[src/rtl/mult_sched_pkg.sv]
// Shared definitions for the multiplier scheduler: state encoding,
// default sizing and small helpers used by the top and its picker.
package mult_sched_pkg;

    localparam int DEF_N       = 4;
    localparam int DEF_W       = 8;
    localparam int DEF_TIMEOUT = 64;
    localparam int GNT_W       = 3;

    typedef enum logic [1:0] {
        ST_IDLE  = 2'd0,
        ST_START = 2'd1,
        ST_WAIT  = 2'd2,
        ST_RESP  = 2'd3
    } state_e;

    function automatic logic [7:0] onehot8(input logic [GNT_W-1:0] idx);
        onehot8 = 8'd1 << idx;
    endfunction

endpackage

[src/rtl/mult_sched_if.sv]
// Client request/response bus plus the shared-multiplier port, bundled so the
// scheduler and its environment connect through one handle.
interface mult_sched_if
    import mult_sched_pkg::*;
#(
    parameter int N = DEF_N,
    parameter int W = DEF_W
) ();

    logic [N-1:0]     req;
    logic [N*W-1:0]   req_a;
    logic [N*W-1:0]   req_b;
    logic [N-1:0]     ack;
    logic [2*W-1:0]   rsp_data;
    logic             rsp_err;
    logic             busy;
    logic [GNT_W-1:0] gnt_id;
    logic             mul_st;
    logic [W-1:0]     mul_a;
    logic [W-1:0]     mul_b;
    logic [2*W-1:0]   mul_result;
    logic             mul_done;

    modport master (
        output req, req_a, req_b, mul_result, mul_done,
        input  ack, rsp_data, rsp_err, busy, gnt_id, mul_st, mul_a, mul_b
    );

    modport slave (
        input  req, req_a, req_b, mul_result, mul_done,
        output ack, rsp_data, rsp_err, busy, gnt_id, mul_st, mul_a, mul_b
    );

endinterface

[src/rtl/mult_sched_rr_pick.sv]
// Combinational round-robin picker: first set request at or after ptr,
// searching upward and wrapping modulo N.
module rr_pick
    import mult_sched_pkg::*;
#(
    parameter int N = DEF_N
) (
    input  logic [N-1:0]     req_i,
    input  logic [GNT_W-1:0] ptr_i,
    output logic             any_o,
    output logic [GNT_W-1:0] idx_o
);

    logic [7:0] req_pad_s;
    logic [3:0] sum_s;
    logic [3:0] cand_s;
    logic       hit_s;

    // Walk the candidates in priority order; the first hit is kept.
    always_comb begin
        req_pad_s = 8'(req_i);
        any_o     = 1'b0;
        idx_o     = '0;
        sum_s     = 4'd0;
        cand_s    = 4'd0;
        hit_s     = 1'b0;
        for (int i = 0; i < N; i++) begin
            sum_s  = {1'b0, ptr_i} + 4'(i);
            cand_s = (sum_s >= 4'(N)) ? (sum_s - 4'(N)) : sum_s;
            hit_s  = !any_o && req_pad_s[cand_s[2:0]];
            idx_o  = hit_s ? cand_s[2:0] : idx_o;
            any_o  = any_o | hit_s;
        end
    end

endmodule

[src/rtl/mult_sched.sv]
// Round-robin scheduler sharing one multiplier among N clients: grant,
// start pulse, watchdog-guarded wait for done, one-cycle ack with the product.
module mult_sched
    import mult_sched_pkg::*;
#(
    parameter int N       = DEF_N,
    parameter int W       = DEF_W,
    parameter int TIMEOUT = DEF_TIMEOUT
) (
    input  logic         clk,
    input  logic         rst_n,
    mult_sched_if.slave  bus
);

    localparam int CW = $clog2(TIMEOUT) + 1;

    state_e           state_q;
    logic [GNT_W-1:0] ptr_q;
    logic [GNT_W-1:0] gnt_q;
    logic [CW-1:0]    cnt_q;
    logic [N-1:0]     ack_q;
    logic [2*W-1:0]   rsp_data_q;
    logic             rsp_err_q;
    logic             busy_q;
    logic             mul_st_q;
    logic [W-1:0]     mul_a_q;
    logic [W-1:0]     mul_b_q;

    logic             pick_any_s;
    logic [GNT_W-1:0] pick_idx_s;
    logic [W-1:0]     win_a_d;
    logic [W-1:0]     win_b_d;
    logic [GNT_W-1:0] ptr_d;
    logic [N-1:0]     ack_d;

    rr_pick #(.N(N)) u_pick (
        .req_i (bus.req),
        .ptr_i (ptr_q),
        .any_o (pick_any_s),
        .idx_o (pick_idx_s)
    );

    // Winner operand select, next round-robin pointer and ack vector.
    always_comb begin
        win_a_d = bus.req_a[int'(pick_idx_s)*W +: W];
        win_b_d = bus.req_b[int'(pick_idx_s)*W +: W];
        ptr_d   = (gnt_q == GNT_W'(N - 1)) ? '0 : (gnt_q + GNT_W'(1));
        ack_d   = N'(onehot8(gnt_q));
    end

    // Scheduler FSM with all outputs registered.
    always_ff @(posedge clk or negedge rst_n) begin
        if (!rst_n) begin
            state_q    <= ST_IDLE;
            ptr_q      <= '0;
            gnt_q      <= '0;
            cnt_q      <= '0;
            ack_q      <= '0;
            rsp_data_q <= '0;
            rsp_err_q  <= 1'b0;
            busy_q     <= 1'b0;
            mul_st_q   <= 1'b0;
            mul_a_q    <= '0;
            mul_b_q    <= '0;
        end else begin
            case (state_q)
                ST_IDLE: begin
                    ack_q      <= '0;
                    rsp_data_q <= '0;
                    rsp_err_q  <= 1'b0;
                    if (pick_any_s) begin
                        state_q  <= ST_START;
                        gnt_q    <= pick_idx_s;
                        mul_a_q  <= win_a_d;
                        mul_b_q  <= win_b_d;
                        cnt_q    <= '0;
                        mul_st_q <= 1'b1;
                        busy_q   <= 1'b1;
                    end else begin
                        state_q  <= ST_IDLE;
                        mul_st_q <= 1'b0;
                        busy_q   <= 1'b0;
                    end
                end
                // A done seen here is stale and deliberately not looked at.
                ST_START: begin
                    mul_st_q <= 1'b0;
                    cnt_q    <= '0;
                    state_q  <= ST_WAIT;
                end
                ST_WAIT: begin
                    if (bus.mul_done) begin
                        rsp_data_q <= bus.mul_result;
                        rsp_err_q  <= 1'b0;
                        ack_q      <= ack_d;
                        state_q    <= ST_RESP;
                    end else if (cnt_q == CW'(TIMEOUT - 1)) begin
                        rsp_data_q <= '0;
                        rsp_err_q  <= 1'b1;
                        ack_q      <= ack_d;
                        state_q    <= ST_RESP;
                    end else begin
                        cnt_q   <= cnt_q + CW'(1);
                        state_q <= ST_WAIT;
                    end
                end
                ST_RESP: begin
                    ack_q      <= '0;
                    rsp_data_q <= '0;
                    rsp_err_q  <= 1'b0;
                    ptr_q      <= ptr_d;
                    busy_q     <= 1'b0;
                    state_q    <= ST_IDLE;
                end
                default: begin
                    state_q  <= ST_IDLE;
                    ack_q    <= '0;
                    busy_q   <= 1'b0;
                    mul_st_q <= 1'b0;
                end
            endcase
        end
    end

    assign bus.ack      = ack_q;
    assign bus.rsp_data = rsp_data_q;
    assign bus.rsp_err  = rsp_err_q;
    assign bus.busy     = busy_q;
    assign bus.gnt_id   = gnt_q;
    assign bus.mul_st   = mul_st_q;
    assign bus.mul_a    = mul_a_q;
    assign bus.mul_b    = mul_b_q;

endmodule

[src/flat_wrapper.sv]
// flat-port wrapper written by rule: the top's interface ports become plain ports
module mult_sched_flat import mult_sched_pkg::*;
#(
    parameter int N       = DEF_N,
    parameter int W       = DEF_W,
    parameter int TIMEOUT = DEF_TIMEOUT
)
  (clk, rst_n, bus_req, bus_req_a, bus_req_b, bus_mul_result, bus_mul_done, bus_ack, bus_rsp_data, bus_rsp_err, bus_busy, bus_gnt_id, bus_mul_st, bus_mul_a, bus_mul_b);
  mult_sched_if #(.N(N), .W(W)) bus_i ();
  input  logic clk;
  input  logic rst_n;
  input wire logic [$bits(bus_i.req)-1:0] bus_req;
  input wire logic [$bits(bus_i.req_a)-1:0] bus_req_a;
  input wire logic [$bits(bus_i.req_b)-1:0] bus_req_b;
  input wire logic [$bits(bus_i.mul_result)-1:0] bus_mul_result;
  input wire logic [$bits(bus_i.mul_done)-1:0] bus_mul_done;
  output wire logic [$bits(bus_i.ack)-1:0] bus_ack;
  output wire logic [$bits(bus_i.rsp_data)-1:0] bus_rsp_data;
  output wire logic [$bits(bus_i.rsp_err)-1:0] bus_rsp_err;
  output wire logic [$bits(bus_i.busy)-1:0] bus_busy;
  output wire logic [$bits(bus_i.gnt_id)-1:0] bus_gnt_id;
  output wire logic [$bits(bus_i.mul_st)-1:0] bus_mul_st;
  output wire logic [$bits(bus_i.mul_a)-1:0] bus_mul_a;
  output wire logic [$bits(bus_i.mul_b)-1:0] bus_mul_b;
  assign bus_i.req = bus_req;
  assign bus_i.req_a = bus_req_a;
  assign bus_i.req_b = bus_req_b;
  assign bus_i.mul_result = bus_mul_result;
  assign bus_i.mul_done = bus_mul_done;
  assign bus_ack = bus_i.ack;
  assign bus_rsp_data = bus_i.rsp_data;
  assign bus_rsp_err = bus_i.rsp_err;
  assign bus_busy = bus_i.busy;
  assign bus_gnt_id = bus_i.gnt_id;
  assign bus_mul_st = bus_i.mul_st;
  assign bus_mul_a = bus_i.mul_a;
  assign bus_mul_b = bus_i.mul_b;
  mult_sched #(.N(N), .W(W), .TIMEOUT(TIMEOUT)) u_core (.clk(clk), .rst_n(rst_n), .bus(bus_i));
endmodule
[config.mk]
export PLATFORM = asap7
export DESIGN_NAME = mult_sched_flat
export DESIGN_NICKNAME = d
export VERILOG_FILES = /design/src/rtl/mult_sched_pkg.sv /design/src/rtl/mult_sched_if.sv /design/src/rtl/mult_sched_rr_pick.sv /design/src/rtl/mult_sched.sv /design/src/flat_wrapper.sv
export SDC_FILE = /design/constraint.sdc
export NUM_CORES = 1
export LEC_CHECK = 0
export BUFFER_PORTS_ARGS = -buffer_cell BUFx2_ASAP7_75t_R
export CORE_MARGIN = 2
export CORE_UTILIZATION = 55
export CORNER = BC
export DETAILED_ROUTE_END_ITERATION = 8
export GPL_ROUTABILITY_DRIVEN = 0
export PLACE_DENSITY = 0.94
export SLEW_MARGIN = 20
export SYNTH_ARGS = -nofsm -noshare
export SYNTH_HDL_FRONTEND = slang
export SYNTH_SLANG_ARGS = --single-unit
[constraint.sdc]
# times in ps, capacitances in fF
create_clock -name clk -period 605 [get_ports clk]
set_input_delay 30.25 -clock clk [delete_from_list [all_inputs] [get_ports clk]]
set_output_delay 30.25 -clock clk [all_outputs]
set_load 3 [all_outputs]
# Word level (Yosys, flattened, before mapping)
# Index checks and enable logic that the tools add are counted.
dict set report totals {
  ff_bits 54
  out_inout_bits 42
}
dict set report op_classes {
  n_addsub 9
  n_lt_le_gt_ge 8
  eq_ne 9
  shifts 3
  muxes 37
  bitwise_logic 3
  n_reduce_logical 15
}
# op n
set op_table {}
lappend op_table {{32-bit by 7-bit variable part select with 8-bit output} 2}
lappend op_table {{16-bit two-way mux} 2}
lappend op_table {{16-bit case mux with 2 select lines} 1}
lappend op_table {{3-bit two-way mux} 9}
lappend op_table {{7-bit two-way mux} 3}
lappend op_table {{7-bit case mux with 3 select lines} 1}
lappend op_table {{3-bit by 4-bit < comparator with 1-bit output (second input constant)} 4}
lappend op_table {{1-bit binary-select mux with 3-bit select} 4}
lappend op_table {{4-bit by 3-bit greater-or-equal comparator with 1-bit output (second input constant)} 3}
lappend op_table {{3-bit subtractor (second input constant)} 4}
lappend op_table {{1-bit two-way mux} 9}
lappend op_table {{3-bit by 2-bit adder with 4-bit output (second input constant)} 2}
lappend op_table {{4-bit two-way mux} 2}
lappend op_table {{2-bit case mux with 4 select lines} 1}
lappend op_table {{4-bit case mux with 2 select lines} 1}
lappend op_table {{7-bit by 1-bit adder with 7-bit output (second input constant)} 1}
lappend op_table {{7-bit by 6-bit equality test with 1-bit output (second input constant)} 1}
lappend op_table {{1-bit case mux with 2 select lines} 3}
lappend op_table {{2-bit nonzero test} 3}
lappend op_table {{3-bit by 1-bit adder with 4-bit output (second input constant)} 1}
lappend op_table {{2-bit equality test (second input constant)} 2}
lappend op_table {{2-bit inequality test (second input constant)} 2}
lappend op_table {{2-bit AND reduction} 2}
lappend op_table {{4-bit AND reduction} 1}
lappend op_table {{14 further kinds} 20}

# Logic depth before layout (Yosys ltp)
# Gate-level depths: netlist (run 1).
dict set report logic_depth {
  ltp_word 15
  mapped_depth 7
  mapped_depth_nobuf 5
}

# Hierarchy
# Synthesis (run 1) repeated with hierarchy kept, for this count alone.
dict set report unflattened {
  cells_unflattened 389
  hier_area_um2 49.674
}
# module instances cells_each area_each_um2 seq_area_each_um2
set modules_own_cells {}
lappend modules_own_cells {mult_sched 1 344 45.329 20.470}
lappend modules_own_cells {rr_pick 1 45 4.345 0.000}

# Least setup slack after synthesis (run 1)
# No wires, ideal clock.
dict set report synth_path {
  path_type {register to register}
  from {register u_core.ptr_q[1]}
  to {register u_core.mul_a_q[1], in the netlist u_core.bus.mul_a[1]}
  setup_time_ps 5.9
  arrival_time_ps 193.8
  slack_ps 405.2
  stages_incl_launch_ff 7
  path_buffers 2
  period_less_slack_ps 199.8
  cell_sequence {DFFASRHQNx1 OA211x2 BUFx6f BUFx4f OA211x2 OR4x1 OA211x2}
}
dict set report synth_via {
  elab_chain_len 14
  word_cells_on_any_way 38
}
# element line_no
set synth_rtl {}
lappend synth_rtl {{start: declaration} mult_sched.sv:18} ;# logic [GNT_W-1:0] ptr_q;
lappend synth_rtl {{start signal: assignment} mult_sched.sv:111} ;# ptr_q <= ptr_d;
lappend synth_rtl {{3-bit by 1-bit adder with 4-bit output (tied with other cells)} mult_sched_rr_pick.sv:28} ;# sum_s = {1'b0, ptr_i} + 4'(i);
lappend synth_rtl {{4-bit by 3-bit greater-or-equal comparator with 1-bit output (tied with other cells)} mult_sched_rr_pick.sv:29} ;# cand_s = (sum_s >= 4'(N)) ? (sum_s - 4'(N)) : sum_s;
lappend synth_rtl {{3-bit two-way mux or 1-bit binary-select mux with 3-bit select (tied branches)} {mult_sched_rr_pick.sv:29, mult_sched_rr_pick.sv:30}}
lappend synth_rtl {{1-bit binary-select mux with 3-bit select or 1-bit two-way mux (tied branches)} mult_sched_rr_pick.sv:30} ;# hit_s = !any_o && req_pad_s[cand_s[2:0]];
lappend synth_rtl {{1-bit two-way mux (not written as such) or 1-bit logical NOT (tied branches)} mult_sched_rr_pick.sv:30}
lappend synth_rtl {{1-bit logical AND} mult_sched_rr_pick.sv:30}
lappend synth_rtl {{1-bit bitwise OR} mult_sched_rr_pick.sv:32} ;# any_o = any_o | hit_s;
lappend synth_rtl {{1-bit logical NOT} mult_sched_rr_pick.sv:30}
lappend synth_rtl {{1-bit logical AND} mult_sched_rr_pick.sv:30}
lappend synth_rtl {{1-bit bitwise OR} mult_sched_rr_pick.sv:32}
lappend synth_rtl {{1-bit logical NOT} mult_sched_rr_pick.sv:30}
lappend synth_rtl {{1-bit logical AND} mult_sched_rr_pick.sv:30}
lappend synth_rtl {{3-bit two-way mux or 1-bit bitwise OR (tied branches)} {mult_sched_rr_pick.sv:31, mult_sched_rr_pick.sv:32}}
lappend synth_rtl {{32-bit by 7-bit variable part select with 8-bit output or 2-bit AND reduction (tied branches)} --}
lappend synth_rtl {{end signal: assignment} mult_sched.sv:74} ;# mul_a_q <= win_a_d;
lappend synth_rtl {{end: declaration} mult_sched.sv:26} ;# logic [W-1:0] mul_a_q;
# Several ways; a longest one is shown, not always the timed one. The select of a mux whose other input is x is not followed.
# A chain may end at the register's enable or synchronous reset.

# Final worst setup path (run 1)
dict set report layout_path {
  from {register u_core.ptr_q[1]}
  to {register u_core.mul_b_q[3], in the netlist u_core.bus.mul_b[3]}
}
dict set report layout_via {
  elab_chain_len 14
  word_cells_on_any_way 38
}
# element line_no
set layout_rtl {}
lappend layout_rtl {{3-bit by 1-bit adder with 4-bit output (tied with other cells)} mult_sched_rr_pick.sv:28}
lappend layout_rtl {{4-bit by 3-bit greater-or-equal comparator with 1-bit output (tied with other cells)} mult_sched_rr_pick.sv:29}
lappend layout_rtl {{3-bit two-way mux or 1-bit binary-select mux with 3-bit select (tied branches)} {mult_sched_rr_pick.sv:29, mult_sched_rr_pick.sv:30}}
lappend layout_rtl {{1-bit binary-select mux with 3-bit select or 1-bit two-way mux (tied branches)} mult_sched_rr_pick.sv:30}
lappend layout_rtl {{1-bit two-way mux (not written as such) or 1-bit logical NOT (tied branches)} mult_sched_rr_pick.sv:30}
lappend layout_rtl {{1-bit logical AND} mult_sched_rr_pick.sv:30}
lappend layout_rtl {{1-bit bitwise OR} mult_sched_rr_pick.sv:32}
lappend layout_rtl {{1-bit logical NOT} mult_sched_rr_pick.sv:30}
lappend layout_rtl {{1-bit logical AND} mult_sched_rr_pick.sv:30}
lappend layout_rtl {{1-bit bitwise OR} mult_sched_rr_pick.sv:32}
lappend layout_rtl {{1-bit logical NOT} mult_sched_rr_pick.sv:30}
lappend layout_rtl {{1-bit logical AND} mult_sched_rr_pick.sv:30}
lappend layout_rtl {{3-bit two-way mux or 1-bit bitwise OR (tied branches)} {mult_sched_rr_pick.sv:31, mult_sched_rr_pick.sv:32}}
lappend layout_rtl {{32-bit by 7-bit variable part select with 8-bit output or 2-bit AND reduction (tied branches)} --}
lappend layout_rtl {{end signal: assignment} mult_sched.sv:75} ;# mul_b_q <= win_b_d;
lappend layout_rtl {{end: declaration} mult_sched.sv:27} ;# logic [W-1:0] mul_b_q;
# Several ways; a longest one is shown, not always the timed one. The select of a mux whose other input is x is not followed.

==> metrics.md, run 1 <==
| Metric | Value |
|---|---|
| Outcome | finished, final reports clean |
| Die area | 172 um^2 |
| CTS root buffer | BUFx2 |
| Final WL | 1250 um |
| Synth Cell Area | 45.6 um^2 |
| Critical Path Fanout Max | 32 |
| Minimum clock period | 257 ps |
| Area leader, netlist | DFFASRHQNx1 |
| Port Buffer Count | 127 |
| Final setup viols | 0 |
| Global-route usage over all layers | 8.63% |
| Worst-Skew Late Latency | 44 ps |
| Reg-to-Reg End | u_core.bus.mul_b[3] |
| Synth Area per Inst | 0.137 um^2 |
| Fraction of layout instances using a drive strength above 1 | 47.5% |
| Synth top cells by count | OA211x2, DFFASRHQNx1, INVx1, AO21x1, NAND2x1 |
| Synth top area cells | DFFASRHQNx1, OA211x2, AO21x1, INVx1, NAND2x1 |
| CP dominant cell by count | OA211x2 |
| DR vias | 4064 |
| Max Fclk | 3890 MHz |
| Antenna diode count | 0 |
| Placed instance count | 551 |
| Wire per inst | 2.17 um |
| CTS resizes | 0 |
| Register Area | 19.7 um^2 |
| Most frequent cell after synthesis | OA211x2 |
| Clk sinks | 52 |
| Setup CP Type | reg2reg |
| HPWL Detailed | 976 um |
| H-Tree Depth | 2 |
| # fillers | 390 |
| Chip width | 13.1 um |
| Leak pwr | 27.5 nW |
| Critical path endpoint category | flip-flop |
| Hold path start | bus_mul_result[15] |
| CP Data Required Time | 645 ps |
| Worst-path clk slew | 36 ps |
| Worst Reg2Reg Path Length in Cells | 5 |
| Worst path bufs/invs | 0 |
| Top FF cell, synth | DFFASRHQNx1 |
| Distinct cells, synth | 33 |
| Yosys warns | 1 |
| Std-Cell Rows | 33 |
| R2r startpoint | u_core.ptr_q[1] |
| WHS Endpoint | u_core.bus.rsp_data[15] |
| DRC Markers | 0 |
| R2r setup slk | 348 ps |
| Starting DRT DRC Count | 111 |
| Clock buffer depth | 2 |
| Via count of the first global-routing pass | 3650 |
| Ports | 129 |
| Power Total | 0.705 mW |
| Sequence of cells on the critical path | OAI21x1 > AO221x1 > OA211x2 > OR4x1 > OA211x2 |
| Final hold vios | 0 |
| CTS tree | done |
| Synth top area share | 43.2% |
| Maximum vdd ir drop | 0.00271 V |
| Num CTS Buffers | 5 |
| Final cell count without fillers | 575 |
| M2 Wirelength | 394 um |
| CP delay by family, top | compound AO/OA/AOI/OAI gates |
| CP max-delay cell | DFFASRHQNx1 |
| Clock Skews | 5.43 ps |
| Total congestion overflow | 0 |
| Final worst slack | 348 ps |
| Area growth, synth to finish | 28.7% |
| M3 WL | 570 um |
| Worst Hold Class | in2reg |
| Core area | 80.4 um^2 |
| DR pass1 iterations | 4 |
| Die H | 13.1 um |
| WHS | 10.8 ps |
| Multi-input logic area | 21.1 um^2 |
| Hold Crit Depth | 3 |
| Setup TNS | 0 ps |
| Period utilisation layout | 42.5% |
| Data arrival, critical path | 297 ps |
| Post-synthesis register bit count | 52 |
| FFs w/ async S/R, synth | 100% |
| Starting Density | 56.7% |
| Final Slew Violations | 0 |
| Worst slew pin tran | 173 ps |
| Cell count after synthesis | 333 |
| Final Net Count | 595 |
| Via density | 7.07 |
| Largest net degree at the start of global routing | 53 |
| M4 wire len | 248 um |
| Nature of the critical path startpoint | flip-flop |
| First-pass GRT wire length | 1910 um |
| Register area share after synthesis | 43.2% |
| CP peak stage delay | 64 ps |
| Max_cap viols | 0 |
| Worst slack, placed | 352 ps |
| PwrDens | 12000 nW/um^2 |
| Rel. slew slack | 46.0% |
| Post-DRT Antenna Nets | 0 |
| RSZ-0062 raised after global routing | no |
-- placed cells by master (no fill, tap or decap), types with 3 or more instances in the layout --
master	count
TIEHIx1	52
DFFASRHQNx1	52
NOR2x1	3
AO32x1	17
AND3x1	4
AO21x1	29
OA211x2	66
OR4x1	18
INVx2	4
OAI21x1	4
OR2x2	7
BUFx2	148
INVx1	52
NAND2x1	23
OA21x2	4
AND2x2	6
-- per-layer routing --
metal  track usage, %  up-vias  share of wire [%]
M1                  -     1499                  -
M2               17.9     2115                 32
M3               16.5      398                 46
M4               6.51       52                 20
M5               1.55        0                3.0
M6                  0        0                  0
M7                  0        -                  0
-- kinds of logic (layout without fill, tap and decap cells) --
logic type             Yosys count  count (layout)  share of synthesized area [%]
and+or+nand+nor                 67              67                           14.1
DFF                             52              52                           43.2
AOI/OAI and AO/OA              130             130                           32.0
buffers and inverters           82             207                           10.4
other                            2              53                          0.192
-- what timing repair did --
| item | 4_1_cts | 5_1_grt |
|---|---|---|
| hold buffers | 16 | 0 |
| setup buffers | 0 | 0 |
| setup endpoints to repair | 0 | 0 |
| endpoints found under the hold margin | 16 | 0 |
-- state kept, by name, summed over array words and instances (netlist names) --
name,flops
u_core.bus.ack,4
u_core.bus.busy,1
u_core.bus.gnt_id,2
u_core.bus.mul_a,8
u_core.bus.mul_b,8
u_core.bus.mul_st,1
u_core.bus.rsp_data,16
u_core.bus.rsp_err,1
u_core.cnt_q,7
u_core.ptr_q,2
u_core.state_q,2
-- final cells by class --
class / instances / share of cell area [%]
sequential: 52 / 33.6
clock inverter: 2 / 0.298
tie: 53 / 3.95
inverter: 56 / 4.28
clock buffer: 6 / 0.920
multi-input combinational: 197 / 35.9
tap: 66 / 3.28
timing repair buffer: 143 / 17.8
-- worst register-to-register path: stages (launching register included) --
cell,delay [ps]
DFFASRHQNx1,64
OAI21x1,14
AO221x1,63
OA211x2,59
OR4x1,27
OA211x2,27
-- worst max-delay path by stage --
stage | startpoint | cells after the start | endpoint
2_1_floorplan | u_core.ptr_q[1] | 6 | u_core.bus.mul_a[1]
3_3_place_gp | bus_req[3] | 6 | u_core.bus.mul_a[0]
3_5_place_dp | bus_req[3] | 6 | u_core.bus.mul_a[0]
4_1_cts | u_core.ptr_q[1] | 5 | u_core.bus.mul_b[3]
5_1_grt | u_core.ptr_q[1] | 5 | u_core.bus.mul_b[3]
6_report | u_core.ptr_q[1] | 5 | u_core.bus.mul_b[3]
-- where the power goes --
part	internal (mW)	leakage [nW]	switching, mW	total (mW)
Clock	0.0212	0.500	0.0422	0.0634
Sequential	0.180	5.77	0.0396	0.220
Combinational	0.195	21.2	0.226	0.421
Total	0.397	27.5	0.308	0.705
-- stage by stage --
stage               cell area (um^2)  util (%)
finish                          58.7      73.0
global route                    58.7      73.0
CTS                             58.7      73.0
detailed placement              56.8      70.7
global placement                56.8      70.7
floorplan                       47.8         -
Power figures use the tool's default switching activity.
==> inputs of run 2 (changes only) <==
--- a/config.mk
+++ b/config.mk
@@ -5,13 +5,14 @@
 export SDC_FILE = /design/constraint.sdc
 export NUM_CORES = 1
 export LEC_CHECK = 0
+export ABC_AREA = 1
 export BUFFER_PORTS_ARGS = -buffer_cell BUFx2_ASAP7_75t_R
 export CORE_MARGIN = 2
-export CORE_UTILIZATION = 55
+export CORE_UTILIZATION = 48
 export CORNER = BC
 export DETAILED_ROUTE_END_ITERATION = 8
 export GPL_ROUTABILITY_DRIVEN = 0
-export PLACE_DENSITY = 0.94
+export PLACE_DENSITY = 0.86
 export SLEW_MARGIN = 20
 export SYNTH_ARGS = -nofsm -noshare
 export SYNTH_HDL_FRONTEND = slang
==> constraint.sdc (replaced) <==
# times in ps, capacitances in fF
create_clock -name clk -period 227 [get_ports clk]
set_input_delay 11.35 -clock clk [delete_from_list [all_inputs] [get_ports clk]]
set_output_delay 11.35 -clock clk [all_outputs]
set_load 3 [all_outputs]
==> metrics.md, run 2 <==
| Metric | Value |
|---|---|
| CP peak stage delay | 51 ps (-13 ps) |
| PwrDens | 40600 nW/um^2 (+240%) |
| Synth top area share | 36.4% (-6.9 points) |
| Starting Density | 50.2% (-6.6 points) |
| Outcome | finished, violations left |
| Distinct cells, synth | 23 (-30%) |
| Sequential power share | 17.4% (-14 points) |
| Via density | 6.18 (-12%) |
| Max Fclk | 4060 MHz (+4.3%) |
| Max_cap viols | 0 (unchanged) |
| Post-DP Area | 70.2 um^2 (+24%) |
| Leak pwr | 43.4 nW (+58%) |
| First-pass GRT wire length | 2690 um (+41%) |
| Critical Path Fanout Max | 8 (-75%) |
| Die H | 14.6 um (+12%) |
| Final instance area | 83.4 um^2 (+42%) |
| CTS tree | done |
| Maximum vdd ir drop | 0.0174 V (+540%) |
| Most common cell after layout, fill and taps aside | BUFx2 |
| M4 Usage GRT | 4.07% (-2.4 points) |
| Final setup viols | 18 (+18) |
| CTS root buffer | BUFx2 |
| Final Slew Violations | 0 (unchanged) |
| Sw Ratio | 52.3% (+8.6 points) |
| Final WL | 1750 um (+40%) |
| Total congestion overflow | 0 (unchanged) |
| Clock Skews | 4.73 ps (-0.704 ps) |
| Critical path endpoint category | flip-flop |
| Comb pwr share | 77.4% (+18 points) |
| DR vias | 5455 (+34%) |
| Core area | 108 um^2 (+34%) |
| Setup TNS | -293 ps (-293 ps) |
| Largest net degree at the start of global routing | 53 (unchanged) |
| GR M3 Demand/Resource | 20.8% (+4.3 points) |
| Top FF cell, synth | DFFASRHQNx1 |
| Most frequent cell after synthesis | INVx1 |
| Worst-path clk slew | 42 ps (+6 ps) |
| Worst-Skew Late Latency | 45 ps (about the same) |
| DRC Markers | 0 (unchanged) |
| Most frequent cells in the layout | BUFx2, INVx1, AOI21x1 |
| Global-route usage over all layers | 9.62% (+0.98 points) |
| Chip width | 14.6 um (+12%) |
| Internal Power | 1.62 mW (+310%) |
| Via count of the first global-routing pass | 5222 (+43%) |
| Synth Cell Area | 54.2 um^2 (+19%) |
| RSZ-0062 raised after global routing | yes |
| Max reg flops | 16 (unchanged) |
| Sequence of cells on the critical path | BUFx6f > INVx8 > NOR2x2 > NOR2x1 > NAND2x1 > NAND2x1 > OAI21x1 > NAND2x2 > NAND2x2 > INVx4 > NAND2x1 > AOI21x1 > AOI21x1 |
| FFs w/ async S/R, synth | 100% (unchanged) |
| Power Total | 3.39 mW (+380%) |
| Synth Area per Inst | 0.117 um^2 (-14%) |
| Post-synthesis register bit count | 52 (unchanged) |
| Most used routing layer | M3 |
| Worst Hold Class | in2reg |
| Cell count after synthesis | 462 (+39%) |
| Final Net Count | 892 (+50%) |
| DR pass1 iterations | 4 (unchanged) |
| Switching power total | 1.77 mW (+480%) |
| CP max-delay cell | DFFASRHQNx1 |
| Register area share after synthesis | 36.4% (-6.9 points) |
| H-Tree Depth | 2 (unchanged) |
| Ports | 129 (unchanged) |
| CP Data Required Time | 258 ps (-387 ps) |
| Yosys warns | 1 (unchanged) |
| Setup CP Type | reg2reg |
| Port Buffer Count | 127 (unchanged) |
| Violated checks | negative hold slack, negative setup slack |
| Area growth, synth to finish | 53.8% |
| Nature of the critical path startpoint | flip-flop |
| Minimum clock period | 246 ps (-10.6 ps) |
| Grt M2 use | 19.1% (+1.2 points) |
| Fraction of layout instances using a drive strength above 1 | 43.2% (-4.4 points) |
| Layout Utilization | 77.2% (+4.2 points) |
| Synth top cells by count | INVx1, AOI21x1, NOR2x1, DFFASRHQNx1, NAND2x1 |
| HPWL Detailed | 1130 um (+16%) |
| Starting DRT DRC Count | 55 (-50%) |
| Clock power share | 5.1% (-3.9 points) |
| Period utilisation layout | 109% (+66 points) |
| Area leader, netlist | DFFASRHQNx1 |
| Std-Cell Rows | 38 (+15%) |
| Clk sinks | 52 (unchanged) |
| Final hold vios | 2 (+2) |
| Synth top area cells | DFFASRHQNx1, AOI21x1, NOR2x1, INVx1, NAND2x1 |
| Clock buffer depth | 2 (unchanged) |
| Final worst slack | -19.3 ps (-367 ps) |
| Wire per inst | 1.99 um (-8.6%) |
| CP dominant cell by count | NAND2x1 |
| Antenna diode count | 0 (unchanged) |
| Data arrival, critical path | 278 ps (-20 ps) |
| Worst slew pin tran | 188 ps (+15.5 ps) |
| Die area | 214 um^2 (+25%) |
| Post-DRT Antenna Nets | 0 (unchanged) |
| Num CTS Buffers | 5 (unchanged) |
| Rel. slew slack | 41.2% (-4.8 points) |
| WHS | -0.646 ps (-11.5 ps) |
==> run 2: area by class of cell <==
type,count,area (um^2)
inverters,112,5.12
clock inverters,3,0.539
clock buffers,5,0.365
repair inverters,1,0.0875
tie cells,53,2.32
repair buffers,305,24.3
well taps,76,2.22
multi-input cells,275,28.7
flip-flops and latches,52,19.7
fillers,439,24.7
==> run 2: stage by stage <==
stage | worst slack (ps) | instances
6_report | -19.3 | 882
5_1_grt | -26.4 | 882
4_1_cts | -15.7 | 872
3_5_place_dp | -15.9 | 728
3_3_place_gp | -8.58 | 728
2_1_floorplan | -25.5 | 513
==> run 2: cell families after synthesis <==
| family | after synthesis | synth area share, % |
|---|---|---|
| flops | 52 | 36.4 |
| simple gates | 138 | 22.9 |
| buf+inv | 133 | 12.3 |
| compound gates | 133 | 27.1 |
| other cells | 2 | 0.161 |
| xor+xnor | 4 | 1.18 |
==> run 2: power groups by stage <==
stage / clock, mW / combinational [mW] / sequential, mW
CTS: 0.172 / 2.58 / 0.588
global placement: 0 / 2.26 / 0.594
detailed placement: 0 / 2.29 / 0.598
floorplan: 0 / 1.81 / 0.592
global route: 0.185 / 2.72 / 0.597
finish: 0.174 / 2.62 / 0.590
==> run 2: worst max-delay path, delay by kind of cell, from the launching register on <==
kind | cells | cell delay (ps)
buf+inv | 3 | 48
compound gates | 3 | 34
flops | 1 | 51
simple gates | 7 | 95
==> run 2: layer usage <==
metal  share of wire [%]  wire length (um)
M7                     0                 0
M6                     0                 0
M5                   4.8                85
M4                    15               262
M3                    50               877
M2                    30               527
==> run 2: path summary, 6_finish.rpt <==
path / from / to / slack (ps) / cells past startpoint
setup / recovery: u_core.ptr_q[0] / u_core.bus.mul_b[3] / -19 / 13
hold / removal: bus_req_a[29] / u_core.bus.mul_a[5] / -0.6 / 6
setup reg to reg: u_core.ptr_q[0] / u_core.bus.mul_b[3] / -19 / 13
hold reg to reg: u_core.bus.ack[2] / u_core.bus.ack[2] / 38 / 1
max in group asynchronous: rst_n / u_core.bus.mul_a[4] / 177 / 2
min in group asynchronous: rst_n / u_core.cnt_q[1] / 0.09 / 2
==> run 2: timing repair <==
action	CTS	global route
pin swaps	18	6
hold buffers	125	7
resized for setup	29	4
setup endpoints to repair	20	24
setup buffers	6	3
hold endpoints to repair	44	6
cloned	6	0
==> inputs of run 3 (changes only) <==
--- a/config.mk
+++ b/config.mk
@@ -8,11 +8,12 @@
 export ABC_AREA = 1
 export BUFFER_PORTS_ARGS = -buffer_cell BUFx2_ASAP7_75t_R
 export CORE_MARGIN = 2
-export CORE_UTILIZATION = 48
+export CORE_UTILIZATION = 49
 export CORNER = BC
+export CTS_BUF_LIST = BUFx4_ASAP7_75t_R
 export DETAILED_ROUTE_END_ITERATION = 8
 export GPL_ROUTABILITY_DRIVEN = 0
-export PLACE_DENSITY = 0.86
+export PLACE_DENSITY = 0.87
 export SLEW_MARGIN = 20
 export SYNTH_ARGS = -nofsm -noshare
 export SYNTH_HDL_FRONTEND = slang
==> metrics.md, run 3 (synthesized netlist as in run 2, its figures left out) <==
| Metric | Value |
|---|---|
| PwrDens | 40900 nW/um^2 (+0.78%) |
| Final WL | 1690 um (-3.8%) |
| Starting Density | 50.7% (+0.52 points) |
| Worst-Skew Late Latency | 45 ps (about the same) |
| Hold Crit Depth | 6 (unchanged) |
| Minimum clock period | 249 ps (+2.68 ps) |
| Register Area | 19.7 um^2 (unchanged) |
| Power Total | 3.35 mW (-1.2%) |
| Post-DP Area | 70.0 um^2 (-0.33%) |
| First-pass GRT wire length | 2520 um (-6.3%) |
| H-Tree Depth | 2 (unchanged) |
| Multi-input logic area | 28.7 um^2 (+0.15%) |
| Maximum vdd ir drop | 0.0186 V (+6.7%) |
| Leak pwr | 42.3 nW (-2.5%) |
| Worst Hold Class | in2reg |
| Ports | 129 (unchanged) |
| Global-route usage over all layers | 9.11% (-0.51 points) |
| Final setup viols | 17 (-1) |
| Core area | 107 um^2 (-1.0%) |
| Final worst slack | -22.0 ps (-2.68 ps) |
| CP Data Required Time | 260 ps (+2 ps) |
| Most frequent cells in the layout | BUFx2, INVx1, AOI21x1 |
| Critical Path Fanout Max | 8 (unchanged) |
| CTS root buffer | BUFx4 |
| Via density | 6.15 (-0.61%) |
| R2r startpoint | u_core.ptr_q[0] |
| HPWL Detailed | 1090 um (-3.8%) |
| Final instance area | 81.7 um^2 (-2.0%) |
| Max Fclk | 4020 MHz (-1.1%) |
| Critical path endpoint category | flip-flop |
| Total congestion overflow | 0 (unchanged) |
| Num CTS Buffers | 5 (unchanged) |
| DR pass1 iterations | 4 (unchanged) |
| Antenna diode count | 0 (unchanged) |
| Wire per inst | 1.95 um (-1.9%) |
| Max_cap viols | 0 (unchanged) |
| Post-DRT Antenna Nets | 0 (unchanged) |
| DRC Markers | 0 (unchanged) |
| CTS tree | done |
| Outcome | finished, violations left |
| Clock buffer depth | 2 (unchanged) |
| Layout Utilization | 76.4% (-0.73 points) |
| Most common cell after layout, fill and taps aside | BUFx2 |
| Rel. slew slack | 42.1% (+0.91 points) |
| Die H | 14.5 um (-0.75%) |
| Largest net degree at the start of global routing | 53 (unchanged) |
| Max reg flops | 16 (unchanged) |
| Chip width | 14.5 um (-0.75%) |
| Data arrival, critical path | 282 ps (+4 ps) |
| Std-Cell Rows | 38 (unchanged) |
| Final Slew Violations | 0 (unchanged) |
| M2 Wirelength | 525 um (-0.38%) |
| Worst slack, placed | -14.0 ps (+1.94 ps) |
| Via count of the first global-routing pass | 4980 (-4.6%) |
| Worst Reg2Reg Path Length in Cells | 13 (unchanged) |
| DR vias | 5317 (-2.5%) |
| M4 wire len | 254 um (-3.1%) |
| Period utilisation layout | 110% (+1.2 points) |
| R2r setup slk | -22 ps (-3 ps) |
| Port Buffer Count | 127 (unchanged) |
| RSZ-0062 raised after global routing | yes |
| Violated checks | negative setup slack |
| Clk sinks | 52 (unchanged) |
| Die area | 211 um^2 (-1.5%) |
| Hold path start | bus_req_b[31] |
| Worst-path clk slew | 24 ps (-17 ps) |
| Clock Skews | 4.13 ps (-0.593 ps) |
| Reg-to-Reg End | u_core.bus.mul_b[3] |
| WHS | 0.829 ps (+1.47 ps) |
| Final Net Count | 875 (-1.9%) |
| Worst slew pin tran | 185 ps (-2.93 ps) |
| # fillers | 454 (+3.4%) |
| M3 WL | 835 um (-4.8%) |
| Setup CP Type | reg2reg |
| Starting DRT DRC Count | 121 (+120%) |
| Fraction of layout instances using a drive strength above 1 | 42.2% (-0.97 points) |
| Final hold vios | 0 (-2) |
| Nature of the critical path startpoint | flip-flop |
| Area growth, synth to finish | 50.8% |
| WHS Endpoint | u_core.bus.mul_b[7] |
==> run 3: cell type report <==
type | instances | area share, %
clock buffers | 5 | 0.624
clock inverters | 3 | 0.642
inverters | 112 | 6.17
multi-input cells | 275 | 35.1
flip-flops and latches | 52 | 24.1
well taps | 76 | 2.71
tie cells | 53 | 2.84
repair buffers | 288 | 27.6
repair inverters | 1 | 0.125
==> run 3: worst max-delay path by stage <==
stage,end,start,slack (ps)
after floorplan,u_core.bus.mul_b[2],u_core.ptr_q[0],-25
after detailed placement,u_core.bus.mul_a[0],u_core.ptr_q[0],-14
after CTS,u_core.bus.mul_a[0],u_core.ptr_q[0],-13
final,u_core.bus.mul_b[3],u_core.ptr_q[0],-22
after global routing,u_core.bus.mul_b[2],u_core.ptr_q[0],-29
after global placement,u_core.bus.mul_a[5],u_core.ptr_q[0],-9
==> run 3: critical path, cell delays in order, from the launching register on <==
cell         delay (ps)
DFFASRHQNx1          45
BUFx6f               19
BUFx6f               14
NAND2x1              15
NAND2x1              14
NAND2x1              12
NAND2x1               9
AOI21x1              14
NAND2x2              13
NAND2x2              24
INVx5                16
NAND2x1              14
AOI21x1              10
AOI21x1               9
==> run 3: through the flow <==
stage | std cells | setup TNS (ps)
floorplan | 513 | -329
global placement | 730 | -125
detailed placement | 730 | -199
CTS | 853 | -202
global route | 865 | -447
finish | 865 | -321
==> run 3: metal layers <==
layer / global-route usage, % / up-vias / part of all wire [%]
M1: - / 2012 / -
M2: 18.2 / 2747 / 31
M3: 19.0 / 472 / 49
M4: 4.56 / 82 / 15
M5: 2.37 / 2 / 4.0
M6: 0.115 / 2 / 0.12
M7: 0.136 / - / 0.12
==> run 3: repair_timing <==
item | 4_1_cts | 5_1_grt
hold buffers | 105 | 5
setup endpoints to repair | 19 | 24
gates resized for setup | 9 | 18
endpoints found under the hold margin | 33 | 5
pin swaps | 8 | 21
setup buffers | 8 | 6
cloned | 2 | 1
==> run 3: power breakdown <==
part | leakage, nW | internal, mW | switching, mW
combinational | 35.9 | 1.02 | 1.55
sequential | 5.79 | 0.505 | 0.0843
clock | 0.627 | 0.0649 | 0.126
total | 42.3 | 1.59 | 1.76
